## src/rtl/shadow_chain_rx.sv

```systemverilog
// Receive end of the shadow-capture dump chain: requests a dump, deserializes the
// LSB-first bitstream into WORD_W-bit words and buffers them in a show-ahead FIFO.
module shadow_chain_rx #(
    parameter int unsigned FRAME_BITS = 137,
    parameter int unsigned WORD_W     = 32,
    parameter int unsigned DEPTH      = 8
) (
    input  logic                   sh_clk,
    input  logic                   sh_rst_l,
    input  logic                   start,
    output logic                   dump_en,
    input  logic                   ch_in,
    input  logic                   ch_in_vld,
    input  logic                   ch_in_done,
    input  logic                   rd_en,
    output logic [WORD_W-1:0]      rd_data,
    output logic                   rd_empty,
    output logic [$clog2(DEPTH):0] rd_count,
    output logic                   busy,
    output logic                   done,
    output logic                   ovf,
    output logic                   len_err
);
    localparam int unsigned AW  = $clog2(DEPTH);
    localparam int unsigned CW  = AW + 1;
    localparam int unsigned BCW = $clog2(FRAME_BITS + 1);
    localparam int unsigned FW  = $clog2(WORD_W);

    typedef enum logic [1:0] {S_IDLE, S_RECV, S_FLUSH} state_t;

    state_t             r_state;
    logic               r_dump_en;
    logic               r_busy;
    logic               r_done;
    logic               r_len_err;
    logic [BCW-1:0]     r_bit_cnt;
    logic [FW-1:0]      r_fill;
    logic [WORD_W-1:0]  r_shift;
    logic               r_pw_vld;
    logic [WORD_W-1:0]  r_pw_data;

    logic [WORD_W-1:0]  r_mem [DEPTH];
    logic [AW-1:0]      r_wr_ptr;
    logic [AW-1:0]      r_rd_ptr;
    logic [CW-1:0]      r_count;
    logic               r_empty;
    logic               r_ovf;

    logic               w_bit_take;
    logic               w_bit_drop;
    logic               w_word_full;
    logic               w_has_partial;
    logic               w_short;
    logic [BCW-1:0]     w_total;
    logic [WORD_W-1:0]  w_shift_nxt;
    logic               w_start_acc;
    logic               w_full;
    logic               w_pop;
    logic               w_push;
    logic               w_drop;
    logic [CW-1:0]      w_count_nxt;

    // Bit acceptance: bits past the expected frame length are discarded
    always_comb begin
        w_start_acc   = (r_state == S_IDLE) && start;
        w_bit_take    = (r_state == S_RECV) && ch_in_vld && (r_bit_cnt <  BCW'(FRAME_BITS));
        w_bit_drop    = (r_state == S_RECV) && ch_in_vld && (r_bit_cnt >= BCW'(FRAME_BITS));
        w_word_full   = w_bit_take && (r_fill == FW'(WORD_W - 1));
        w_has_partial = (r_fill != '0) || w_bit_take;
        w_total       = r_bit_cnt + BCW'(w_bit_take);
        w_short       = (r_state == S_RECV) && ch_in_done && (w_total < BCW'(FRAME_BITS));
        w_shift_nxt   = r_shift;
        if (w_bit_take) begin
            w_shift_nxt[r_fill] = ch_in;
        end
    end

    // Frame FSM; completed words go through a one-cycle push stage
    always_ff @(posedge sh_clk or negedge sh_rst_l) begin
        if (!sh_rst_l) begin
            r_state   <= S_IDLE;
            r_dump_en <= 1'b0;
            r_busy    <= 1'b0;
            r_done    <= 1'b0;
            r_len_err <= 1'b0;
            r_bit_cnt <= '0;
            r_fill    <= '0;
            r_shift   <= '0;
            r_pw_vld  <= 1'b0;
            r_pw_data <= '0;
        end else begin
            r_done   <= 1'b0;
            r_pw_vld <= 1'b0;
            case (r_state)
                S_IDLE: begin
                    if (start) begin
                        r_state   <= S_RECV;
                        r_dump_en <= 1'b1;
                        r_busy    <= 1'b1;
                        r_len_err <= 1'b0;
                        r_bit_cnt <= '0;
                        r_fill    <= '0;
                        r_shift   <= '0;
                    end
                end
                S_RECV: begin
                    if (w_bit_take) begin
                        r_bit_cnt <= r_bit_cnt + BCW'(1);
                        if (w_word_full) begin
                            r_pw_vld  <= 1'b1;
                            r_pw_data <= w_shift_nxt;
                            r_shift   <= '0;
                            r_fill    <= '0;
                        end else begin
                            r_shift <= w_shift_nxt;
                            r_fill  <= r_fill + FW'(1);
                        end
                    end
                    if (w_bit_drop || w_short) begin
                        r_len_err <= 1'b1;
                    end
                    if (ch_in_done) begin
                        r_state   <= S_FLUSH;
                        r_dump_en <= 1'b0;
                        r_done    <= 1'b1;
                        // Unused upper bits of the shift register are already zero
                        if (!w_word_full && w_has_partial) begin
                            r_pw_vld  <= 1'b1;
                            r_pw_data <= w_shift_nxt;
                            r_shift   <= '0;
                            r_fill    <= '0;
                        end
                    end
                end
                S_FLUSH: begin
                    r_state <= S_IDLE;
                    r_busy  <= 1'b0;
                end
                default: begin
                    r_state <= S_IDLE;
                end
            endcase
        end
    end

    // Show-ahead FIFO; a push into a full FIFO survives only with a same-cycle pop
    always_comb begin
        w_full      = (r_count == CW'(DEPTH));
        w_pop       = rd_en && !r_empty;
        w_push      = r_pw_vld && (!w_full || w_pop);
        w_drop      = r_pw_vld && w_full && !w_pop;
        w_count_nxt = r_count;
        if (w_push && !w_pop) begin
            w_count_nxt = r_count + CW'(1);
        end else if (!w_push && w_pop) begin
            w_count_nxt = r_count - CW'(1);
        end
    end

    always_ff @(posedge sh_clk or negedge sh_rst_l) begin
        if (!sh_rst_l) begin
            for (int i = 0; i < int'(DEPTH); i++) begin
                r_mem[i] <= '0;
            end
            r_wr_ptr <= '0;
            r_rd_ptr <= '0;
            r_count  <= '0;
            r_empty  <= 1'b1;
            r_ovf    <= 1'b0;
        end else begin
            if (w_push) begin
                r_mem[r_wr_ptr] <= r_pw_data;
                r_wr_ptr        <= r_wr_ptr + AW'(1);
            end
            if (w_pop) begin
                r_rd_ptr <= r_rd_ptr + AW'(1);
            end
            r_count <= w_count_nxt;
            r_empty <= (w_count_nxt == '0);
            if (w_start_acc) begin
                r_ovf <= 1'b0;
            end else if (w_drop) begin
                r_ovf <= 1'b1;
            end
        end
    end

    assign dump_en  = r_dump_en;
    assign busy     = r_busy;
    assign done     = r_done;
    assign len_err  = r_len_err;
    assign ovf      = r_ovf;
    assign rd_empty = r_empty;
    assign rd_count = r_count;
    assign rd_data  = r_mem[r_rd_ptr];

endmodule

```

## config.mk

```make
export PLATFORM = asap7
export DESIGN_NAME = shadow_chain_rx
export DESIGN_NICKNAME = d
export VERILOG_FILES = /design/src/rtl/shadow_chain_rx.sv
export SDC_FILE = /design/constraint.sdc
export NUM_CORES = 1
export LEC_CHECK = 0
export BUFFER_PORTS_ARGS = -buffer_cell BUFx2_ASAP7_75t_R
export CAP_MARGIN = 20
export CORE_MARGIN = 1.5
export CORE_UTILIZATION = 45
export CORNER = BC
export DETAILED_ROUTE_END_ITERATION = 6
export GPL_ROUTABILITY_DRIVEN = 0
export SYNTH_ARGS = -nofsm -noshare
export SYNTH_HDL_FRONTEND = slang
export SYNTH_SLANG_ARGS = --single-unit
export TNS_END_PERCENT = 100
```

## constraint.sdc

```tcl
# times in ps, capacitances in fF
create_clock -name sh_clk -period 640 [get_ports sh_clk]
set_input_delay 32 -clock sh_clk [delete_from_list [all_inputs] [get_ports sh_clk]]
set_output_delay 32 -clock sh_clk [all_outputs]
set_load 5 [all_outputs]
```

==> results.md, run 1 <==
- CP endpoint kind: output port
- Slowest-stage cell, CP: INVx1
- Synth Flop Type: DFFASRHQNx1
- Worst vdd ir: 0.00481 V
- Largest net degree at the start of global routing: 145
- DR DRC count: 0
- Vias post-DR: 18.7k
- DP Wirelength: 3.89 mm
- Rows: 91
- Total grt overflow: 0
- Post-CTS Resized: 0
- Actual slew at the worst max-slew pin: 273 ps
- Post-route minimum period: 427 ps
- ANT cells: 0
- Die X: 27.9 um
- Reg-to-reg critical path startpoint: rd_empty
- Seq pwr share: 38.3%
- Delay of the slowest cell on the worst path: 99 ps
- Final net count: 2210
- Drt wl/cell: 2.66 um
- Final setup violation count: 0
- Fraction of layout cells with a size suffix above 1: 29.4%
- Count leader, synth: DFFASRHQNx1
- #FFs+latches synth: 352
- Count of input and output buffers: 48
- Leading post-synthesis cells by cell area: DFFASRHQNx1 48%, AOI21x1 7.1%, NAND2x1 7.0%
- P per Cell Area: 14000 nW/um2
- Total power: 4.24 mW
- Fin Setup TNS: 0 ps
- Fin cells: 2398
- Leak: 157 nW
- Worst path required time: 608 ps
- P_sw: 1.64 mW
- First DRT Iteration DRCs: 427
- Max Freq: 2.34 GHz
- Type of the worst setup path: reg2out
- Rel. slew slack: 14.8%
- Avg Inst Size Synth: 0.146 um2
- Crit share post-route: 66.7%
- Clock power frac: 15.6%
- Cell Area, Synth: 278 um2
- Critical Path Fanout Max: 46
- Skew-Pair Late Insertion Delay: 71 ps
- Distinct cells, synth: 42
- Cell Int Power: 2.60 mW
- Dominant cell type by area after synthesis: DFFASRHQNx1
- End of the worst register-to-register path: r_mem[16]
- Vias per cell: 7.81
- Vias in the first global route: 16.5k
- Crit-path cells: BUFx3, INVx1, OA211x2, AO21x1, OA21x2, BUFx2
- CP Launch Type: register
- Top Ports: 49
- Async S/R FF share, synth: 100%
- RSZ-0062 raised after global routing: no
- Yosys warning count: 1
- Hold Fails Final Rpt: 0
- Antenna viol nets, final: 0
- Cells after Synth: 1911
- Global Route Usage Sum: 9.77%
- Post-Route Utilization: 49.4%
- Final WL: 6.39 mm
- Status: finished clean
- CP arrival: 395 ps
- Max Buffers Root-to-Sink: 3
- Switching Fraction: 38.7%
- First-pass GRT wire length: 9.66 mm
- CTS root buf: BUFx8
- Placed cells: 2353
- Initial Util: 45.6%
- Die area: 777 um2
- Setup Skew: 6.94 ps
- R2R cell count: 6
- Clock-pin slew on the worst setup and hold paths: 13 ps
- Final Max Slew Viols: 0
- DRT Pass-1 Iters: 4
- Synth top area share: 47.9%
- Comb pwr share: 46.1%
- Area Growth Syn to Fin: 8.39%
- Hold/Removal Path Class: in2async
- Core Area: 610 um2
- Max cap viols: 0
- Chip height: 27.9 um
- Num CTS Buffers: 20
- CTS HTree Levels: 1
- R2r setup slk: 278 ps
- Synth top cells by count: 352 x DFFASRHQNx1, 222 x NAND2x1, 192 x AND2x2, 170 x AOI21x1, 167 x OA21x2
- Clock sink total: 352
- CTS tree: built
- Seq/Total Area, Yosys: 47.9%
worst max-delay path by stage:
stage                start     endpoint  slack, ps
2_1_floorplan  rd_count[1]    r_mem[65]        404
3_3_place_gp   r_rd_ptr[0]   rd_data[2]        293
3_5_place_dp   r_rd_ptr[0]   rd_data[2]        289
4_1_cts        r_rd_ptr[0]   rd_data[2]        212
5_1_grt        r_rd_ptr[0]  rd_data[15]        202
6_report       r_rd_ptr[0]  rd_data[15]        213
per-stage QoR:
step | worst slack (ps) | hold WS, ps | cell area [um2]
floorplan | 404 | 6.21 | 294
global placement | 293 | 37.7 | 291
detailed placement | 289 | 38.2 | 293
CTS | 212 | 0.982 | 302
global route | 202 | 3.46 | 302
finish | 213 | 2.55 | 302
flip-flops by register name, indices dropped and copies added, names as in the netlist:
| register | cells |
|---|---|
| r_shift | 32 |
| done | 1 |
| busy | 1 |
| rd_count | 4 |
| rd_empty | 1 |
| r_pw_vld | 1 |
| ovf | 1 |
| r_pw_data | 32 |
| len_err | 1 |
| r_state | 2 |
| r_rd_ptr | 3 |
| r_bit_cnt | 8 |
| dump_en | 1 |
| r_fill | 5 |
| r_wr_ptr | 3 |
| r_mem | 256 |
critical path: cells and delay by family (launching register included):
| family | cells | cell delay, ps |
|---|---|---|
| buf+inv | 3 | 160 |
| compound gates | 3 | 107 |
| flops | 1 | 39 |
metal layers:
layer / wire length [um] / up-vias / track usage, %
M3: 3270 / 1028 / 20.8
M6: 0 / 0 / 0
M5: 85 / 0 / 0.928
M1: - / 6586 / -
M7: 0 / - / 0
M4: 504 / 82 / 1.16
M2: 2520 / 11040 / 24.6
area by class of cell:
class	instances	area (um2)
repair buffers	80	6.93
clock buffers	34	8.40
tie cells	352	15.4
well taps	182	5.31
multi-input cells	1237	125
fillers	3188	309
inverters	160	7.04
clock inverters	1	0.0875
flip-flops and latches	352	133
power by group through the flow:
stage	clock network, mW	registers (mW)	logic (mW)
after CTS	0.668	1.62	1.95
after global routing	0.690	1.64	2.04
after floorplan	0	1.48	1.81
after global placement	0	1.64	1.93
final	0.661	1.62	1.95
after detailed placement	0	1.64	1.95
cells in the final DEF, fill, tap and decap left out, types with 2 or more instances in the layout:
master / n
AO22x1: 6
AND3x1: 48
OA21x2: 167
OR3x1: 70
BUFx12: 5
AND4x1: 6
INVx1: 158
DFFASRHQNx1: 352
AOI21x1: 170
AND2x2: 192
OAI22x1: 3
OA31x2: 12
OR2x2: 37
BUFx2: 61
NAND2x1: 222
BUFx3: 13
OAI21x1: 55
NOR2x2: 4
XNOR2x2: 9
NOR2x1: 25
OR5x1: 5
AO32x1: 11
AND3x2: 2
BUFx6f: 7
BUFx16f: 18
TIEHIx1: 352
AO21x1: 68
XOR2x2: 2
OR4x1: 6
BUFx8: 9
AO22x2: 7
AND5x1: 2
OA211x2: 98
AO221x1: 2
AOI211x1: 2
timing repair:
item	in CTS	in global routing
setup buffers	0	0
hold buffers	10	0
endpoints found under the hold margin	106	0
cell families (layout without fill, tap and decap cells):
group           count (synthesis)  count (layout)  share of synthesized area, %
compound gates                604             604                          24.4
xor+xnor                       11              11                         0.634
buf+inv                       321             275                          7.14
flops                         352             352                          47.9
other cells                     1             352                        0.0157
simple gates                  622             622                          19.8
Note: power is estimated with default switching activity, not from simulation.
==> run 2, diff against run 1 <==
--- a/config.mk
+++ b/config.mk
@@ -12,6 +12,7 @@
 export CORNER = BC
 export DETAILED_ROUTE_END_ITERATION = 6
 export GPL_ROUTABILITY_DRIVEN = 0
+export PLACE_DENSITY = 0.65
 export SYNTH_ARGS = -nofsm -noshare
 export SYNTH_HDL_FRONTEND = slang
 export SYNTH_SLANG_ARGS = --single-unit
==> constraint.sdc (replaced) <==
# times in ps, capacitances in fF
create_clock -name sh_clk -period 380 [get_ports sh_clk]
set_input_delay 19 -clock sh_clk [delete_from_list [all_inputs] [get_ports sh_clk]]
set_output_delay 19 -clock sh_clk [all_outputs]
set_load 5 [all_outputs]
==> results.md, run 2 (synthesis gave the netlist of run 1 again) <==
- Status: finished clean
- Multi-input gate area: 125 um2
- Global Route Usage Sum: 9.37%
- Final WL: 6.11 mm
- DP Wirelength: 3.83 mm
- Largest net degree at the start of global routing: 115
- Filler Cell Count: 3153
- CTS HTree Levels: 1
- Setup Slack @ Placement: 93.2 ps
- Clock sink total: 352
- Top Ports: 49
- Max Freq: 2.91 GHz
- Count of input and output buffers: 48
- Post-route minimum period: 343 ps
- Max Buffers Root-to-Sink: 3
- Chip height: 27.9 um
- DRT Pass-1 Iters: 4
- CTS tree: built
- Crit share post-route: 90.3%
- First-pass GRT wire length: 9.36 mm
- Flip-flop count of the largest register after layout: 256
- Setup bufs post-CTS: 0
- Hold/Removal Path Class: in2reg
- Final setup violation count: 0
- Num CTS Buffers: 20
- Core Area: 610 um2
- Die X: 27.9 um
- Max cap viols: 0
- Rel. slew slack: 29.2%
- Drt wl/cell: 2.51 um
- Fin Setup TNS: 0 ps
- Commonest non-fill, non-tap cells in the layout: 352 x DFFASRHQNx1, 352 x TIEHIx1, 222 x NAND2x1, 192 x AND2x2, 170 x AOI21x1
- First DRT Iteration DRCs: 496
- Initial Util: 45.6%
- Worst vdd ir: 0.00625 V
- CTS root buf: BUFx8
- Hold Fails Final Rpt: 0
- CP Launch Type: register
- P per Cell Area: 23200 nW/um2
- Die area: 777 um2
- Vias post-DR: 18.8k
- Worst path required time: 361 ps
- Final Max Slew Viols: 0
- Post-CTS Hold Fix Bufs: 18
- Critical Path Fanout Max: 109
- Setup Skew: 7.82 ps
- Leak: 159 nW
- Final net count: 2242
- CP arrival: 324 ps
- RSZ-0062 raised after global routing: no
- Fraction of layout cells with a size suffix above 1: 30.4%
- DR DRC count: 0
- Sequential cell area: 133 um2
- Largest registers: r_mem x256, r_pw_data x32, r_shift x32
- Total grt overflow: 0
- Area Growth Syn to Fin: 9.38%
- Vias per cell: 7.75
- ANT cells: 0
- Type of the worst setup path: reg2out
- Vias in the first global route: 16.6k
- Antenna viol nets, final: 0
- Clock-pin slew on the worst setup and hold paths: 14 ps
- Rows: 91
- Reg with most FFs: r_mem
- CP endpoint kind: output port
- Skew-Pair Late Insertion Delay: 70 ps
- Actual slew at the worst max-slew pin: 227 ps
- Worst setup margin: 36.7 ps
## run 2: metrics by stage
| stage | std cells | hold WS, ps | area (um2) | utilization [%] | total power, mW |
|---|---|---|---|---|---|
| finish | 2430 | 9.13 | 304 | 49.9 | 7.07 |
| global route | 2430 | 6.13 | 304 | 49.9 | 7.30 |
| CTS | 2430 | 4.66 | 304 | 49.9 | 7.09 |
| detailed placement | 2377 | 32.2 | 295 | 48.3 | 6.00 |
| global placement | 2377 | 32.5 | 295 | 48.3 | 5.97 |
| floorplan | 2262 | -6.79 | 294 | - | 5.54 |
## run 2: worst paths after layout
check / start / slack (ps) / cells after the start / end
max in group asynchronous: sh_rst_l / 294 / 5 / r_bit_cnt[6]
hold / removal: rd_en / 9 / 5 / r_rd_ptr[0]
hold reg to reg: r_mem[48] / 38 / 1 / r_mem[48]
setup reg to reg: r_fill[1] / 80 / 6 / r_pw_data[14]
min in group asynchronous: sh_rst_l / 10 / 5 / r_mem[55]
setup / recovery: r_rd_ptr[1] / 37 / 5 / rd_data[19]
## run 2: metal layers
metal,vias up,GRT usage (%),wire (um)
M1,6649,-,-
M4,68,1.22,523
M5,0,0.923,73
M2,11054,23.3,2370
M6,0,0,0
M7,-,0,0
M3,1052,20.1,3140
## run 2: area by class of cell
type	count	area share [%]
sequential	352	43.8
multi-input combinational	1237	41.1
tie	352	5.06
timing repair buffer	112	3.22
clock buffer	32	2.66
inverter	160	2.31
tap	182	1.74
clock inverter	3	0.0910
## run 2: report_power, final
group	internal [mW]	total (mW)	switching (mW)
clock network	0.595	1.09	0.495
logic	1.59	3.26	1.68
registers	2.14	2.72	0.578
## run 2: critical path, cell delays in order (launching register included)
cell and delay (ps):
DFFASRHQNx1 53, BUFx6f 37, OA211x2 64, OR3x1 22, OA21x2 14, BUFx2 20
==> run 3, diff against run 2 <==
--- a/config.mk
+++ b/config.mk
@@ -12,6 +12,7 @@
 export CORNER = BC
 export DETAILED_ROUTE_END_ITERATION = 6
 export GPL_ROUTABILITY_DRIVEN = 0
+export GPL_TIMING_DRIVEN = 0
 export PLACE_DENSITY = 0.65
 export SYNTH_ARGS = -nofsm -noshare
 export SYNTH_HDL_FRONTEND = slang
==> results.md, run 3 (synthesis gave the netlist of run 1 again) <==
- RSZ-0062 raised after global routing: no
- Worst path bufs/invs: 5
- Most frequent cell on the critical path: BUFx2
- Crit-path cells: BUFx2, INVx1, BUFx2, BUFx2, OAI21x1, AO21x1, OA21x2, BUFx2
- DR DRC count: 0
- Reg with most FFs: r_mem
- Vias per cell: 7.69
- Total power: 7.36 mW
- Die X: 27.9 um
- CTS HTree Levels: 1
- Reg-to-reg critical path startpoint: rd_count[1]
- First-pass GRT wire length: 10.2 mm
- CTS tree: built
- DP Wirelength: 4.81 mm
- Type of the worst setup path: reg2out
- Leak: 167 nW
- Post-CTS Hold Fix Bufs: 20
- Vias in the first global route: 17.3k
- Largest net degree at the start of global routing: 101
- Hold Fails Final Rpt: 0
- CP Launch Type: register
- Clock-pin slew on the worst setup and hold paths: 13 ps
- Antenna viol nets, final: 0
- Hold/Removal Path Class: in2async
- Setup bufs post-CTS: 0
- Status: complete, but fails checks
- Num CTS Buffers: 21
- Vias post-DR: 19.6k
- Setup Skew: 7.34 ps
- Rows: 91
- P per Cell Area: 23400 nW/um2
- Actual slew at the worst max-slew pin: 337 ps
- Flip-flop count of the largest register after layout: 256
- Setup crit start: r_rd_ptr[1]
- Final Max Slew Viols: 23
- Die area: 777 um2
- Top Ports: 49
- Failing checks: max-slew violations
- Initial Util: 45.6%
- Worst path required time: 361 ps
- Cell Area, Placed: 304 um2
- Global Route Usage Sum: 10.5%
- Clock sink total: 352
- Fin Setup TNS: 0 ps
- CTS root buf: BUFx8
- Max Buffers Root-to-Sink: 3
- DRT Pass-1 Iters: 4
- Largest registers: r_mem x256, r_pw_data x32, r_shift x32
- Chip height: 27.9 um
- First DRT Iteration DRCs: 358
- Drt wl/cell: 2.70 um
- ANT cells: 0
- Core Area: 610 um2
- Fin Hold WS: 9.94 ps
- Fraction of layout cells with a size suffix above 1: 33.9%
- Worst vdd ir: 0.00567 V
- Slowest-stage cell, CP: DFFASRHQNx1
- Finished Cell Area: 314 um2
- Post-route minimum period: 323 ps
- Delay-heaviest family, CP: buffers and inverters
- Crit share post-route: 85.0%
- Rel. slew slack: -5.26%
- Commonest non-fill, non-tap cells in the layout: 352 x DFFASRHQNx1, 352 x TIEHIx1, 222 x NAND2x1, 204 x BUFx2, 192 x AND2x2
- Area Growth Syn to Fin: 12.8%
- CP arrival: 304 ps
- Final net count: 2364
- Max Freq: 3.10 GHz
- Skew-Pair Late Insertion Delay: 70 ps
- Final WL: 6.90 mm
- Delay of the slowest cell on the worst path: 39 ps
- R2r setup slk: 95 ps
- Final setup violation count: 0
- Count of input and output buffers: 48
- Max cap viols: 0
- Total grt overflow: 0
- Critical Path Fanout Max: 10
- CP endpoint kind: output port
## run 3: cell count changes in the layout (fill, tap and decap cells not counted)
cell / before / now
BUFx12f: 0 / 1
BUFx4f: 0 / 4
BUFx6f: 13 / 7
INVx1: 158 / 159
NOR2x2: 4 / 2
INVx2: 1 / 0
BUFx2: 67 / 204
BUFx5: 0 / 1
NOR2x1: 25 / 27
BUFx16f: 18 / 21
BUFx3: 33 / 13
BUFx12: 3 / 4
CKINVDCx10: 0 / 1
## run 3: power breakdown
group | switching [mW] | internal, mW | leakage [nW]
logic | 2.04 | 1.70 | 116
clock network | 0.515 | 0.615 | 8.47
registers | 0.351 | 2.14 | 42.4
total | 2.91 | 4.46 | 167
## run 3: worst register-to-register path, stage delays in order (launching register included)
cell and delay, ps:
DFFASRHQNx1 53, AND2x2 24, AND4x1 27, OR4x1 49, NOR2x1 26, BUFx3 28, BUFx2 35, OA21x2 27
## run 3: per-stage QoR
stage               utilization, %  std cells  worst slack [ps]
detailed placement            49.7       2495               108
CTS                           51.5       2551              57.4
global route                  51.5       2552              47.1
global placement              49.6       2492              -233
finish                        51.5       2552              56.9
floorplan                        -       2262               144
## run 3: worst paths after layout
| kind | endpoint | cells past startpoint |
|---|---|---|
| min in group sh_clk | len_err | 5 |
| max in group asynchronous | r_shift[2] | 7 |
| max reg2reg | r_mem[154] | 7 |
| min reg2reg | r_mem[45] | 1 |
| min | r_mem[25] | 6 |
| max | rd_data[10] | 8 |
## run 3: area by class of cell
type,count,area (um2)
Clock buffer,32,8.25
Fill cell,3129,296
Tie cell,352,15.4
Multi-Input combinational cell,1237,125
Buffer,161,12.8
Tap cell,182,5.31
Inverter,160,7.03
Sequential cell,352,133
Timing Repair Buffer,72,6.20
Clock inverter,4,0.627
## run 3: metal layers
metal  GRT usage, %  up-vias  routed length [um]
M4             2.20      112                 768
M1                -     6893                   -
M5             1.51        4                 148
M3             22.1     1271                3480
M7                0        -                   0
M6                0        0                  13
M2             25.5    11353                2490
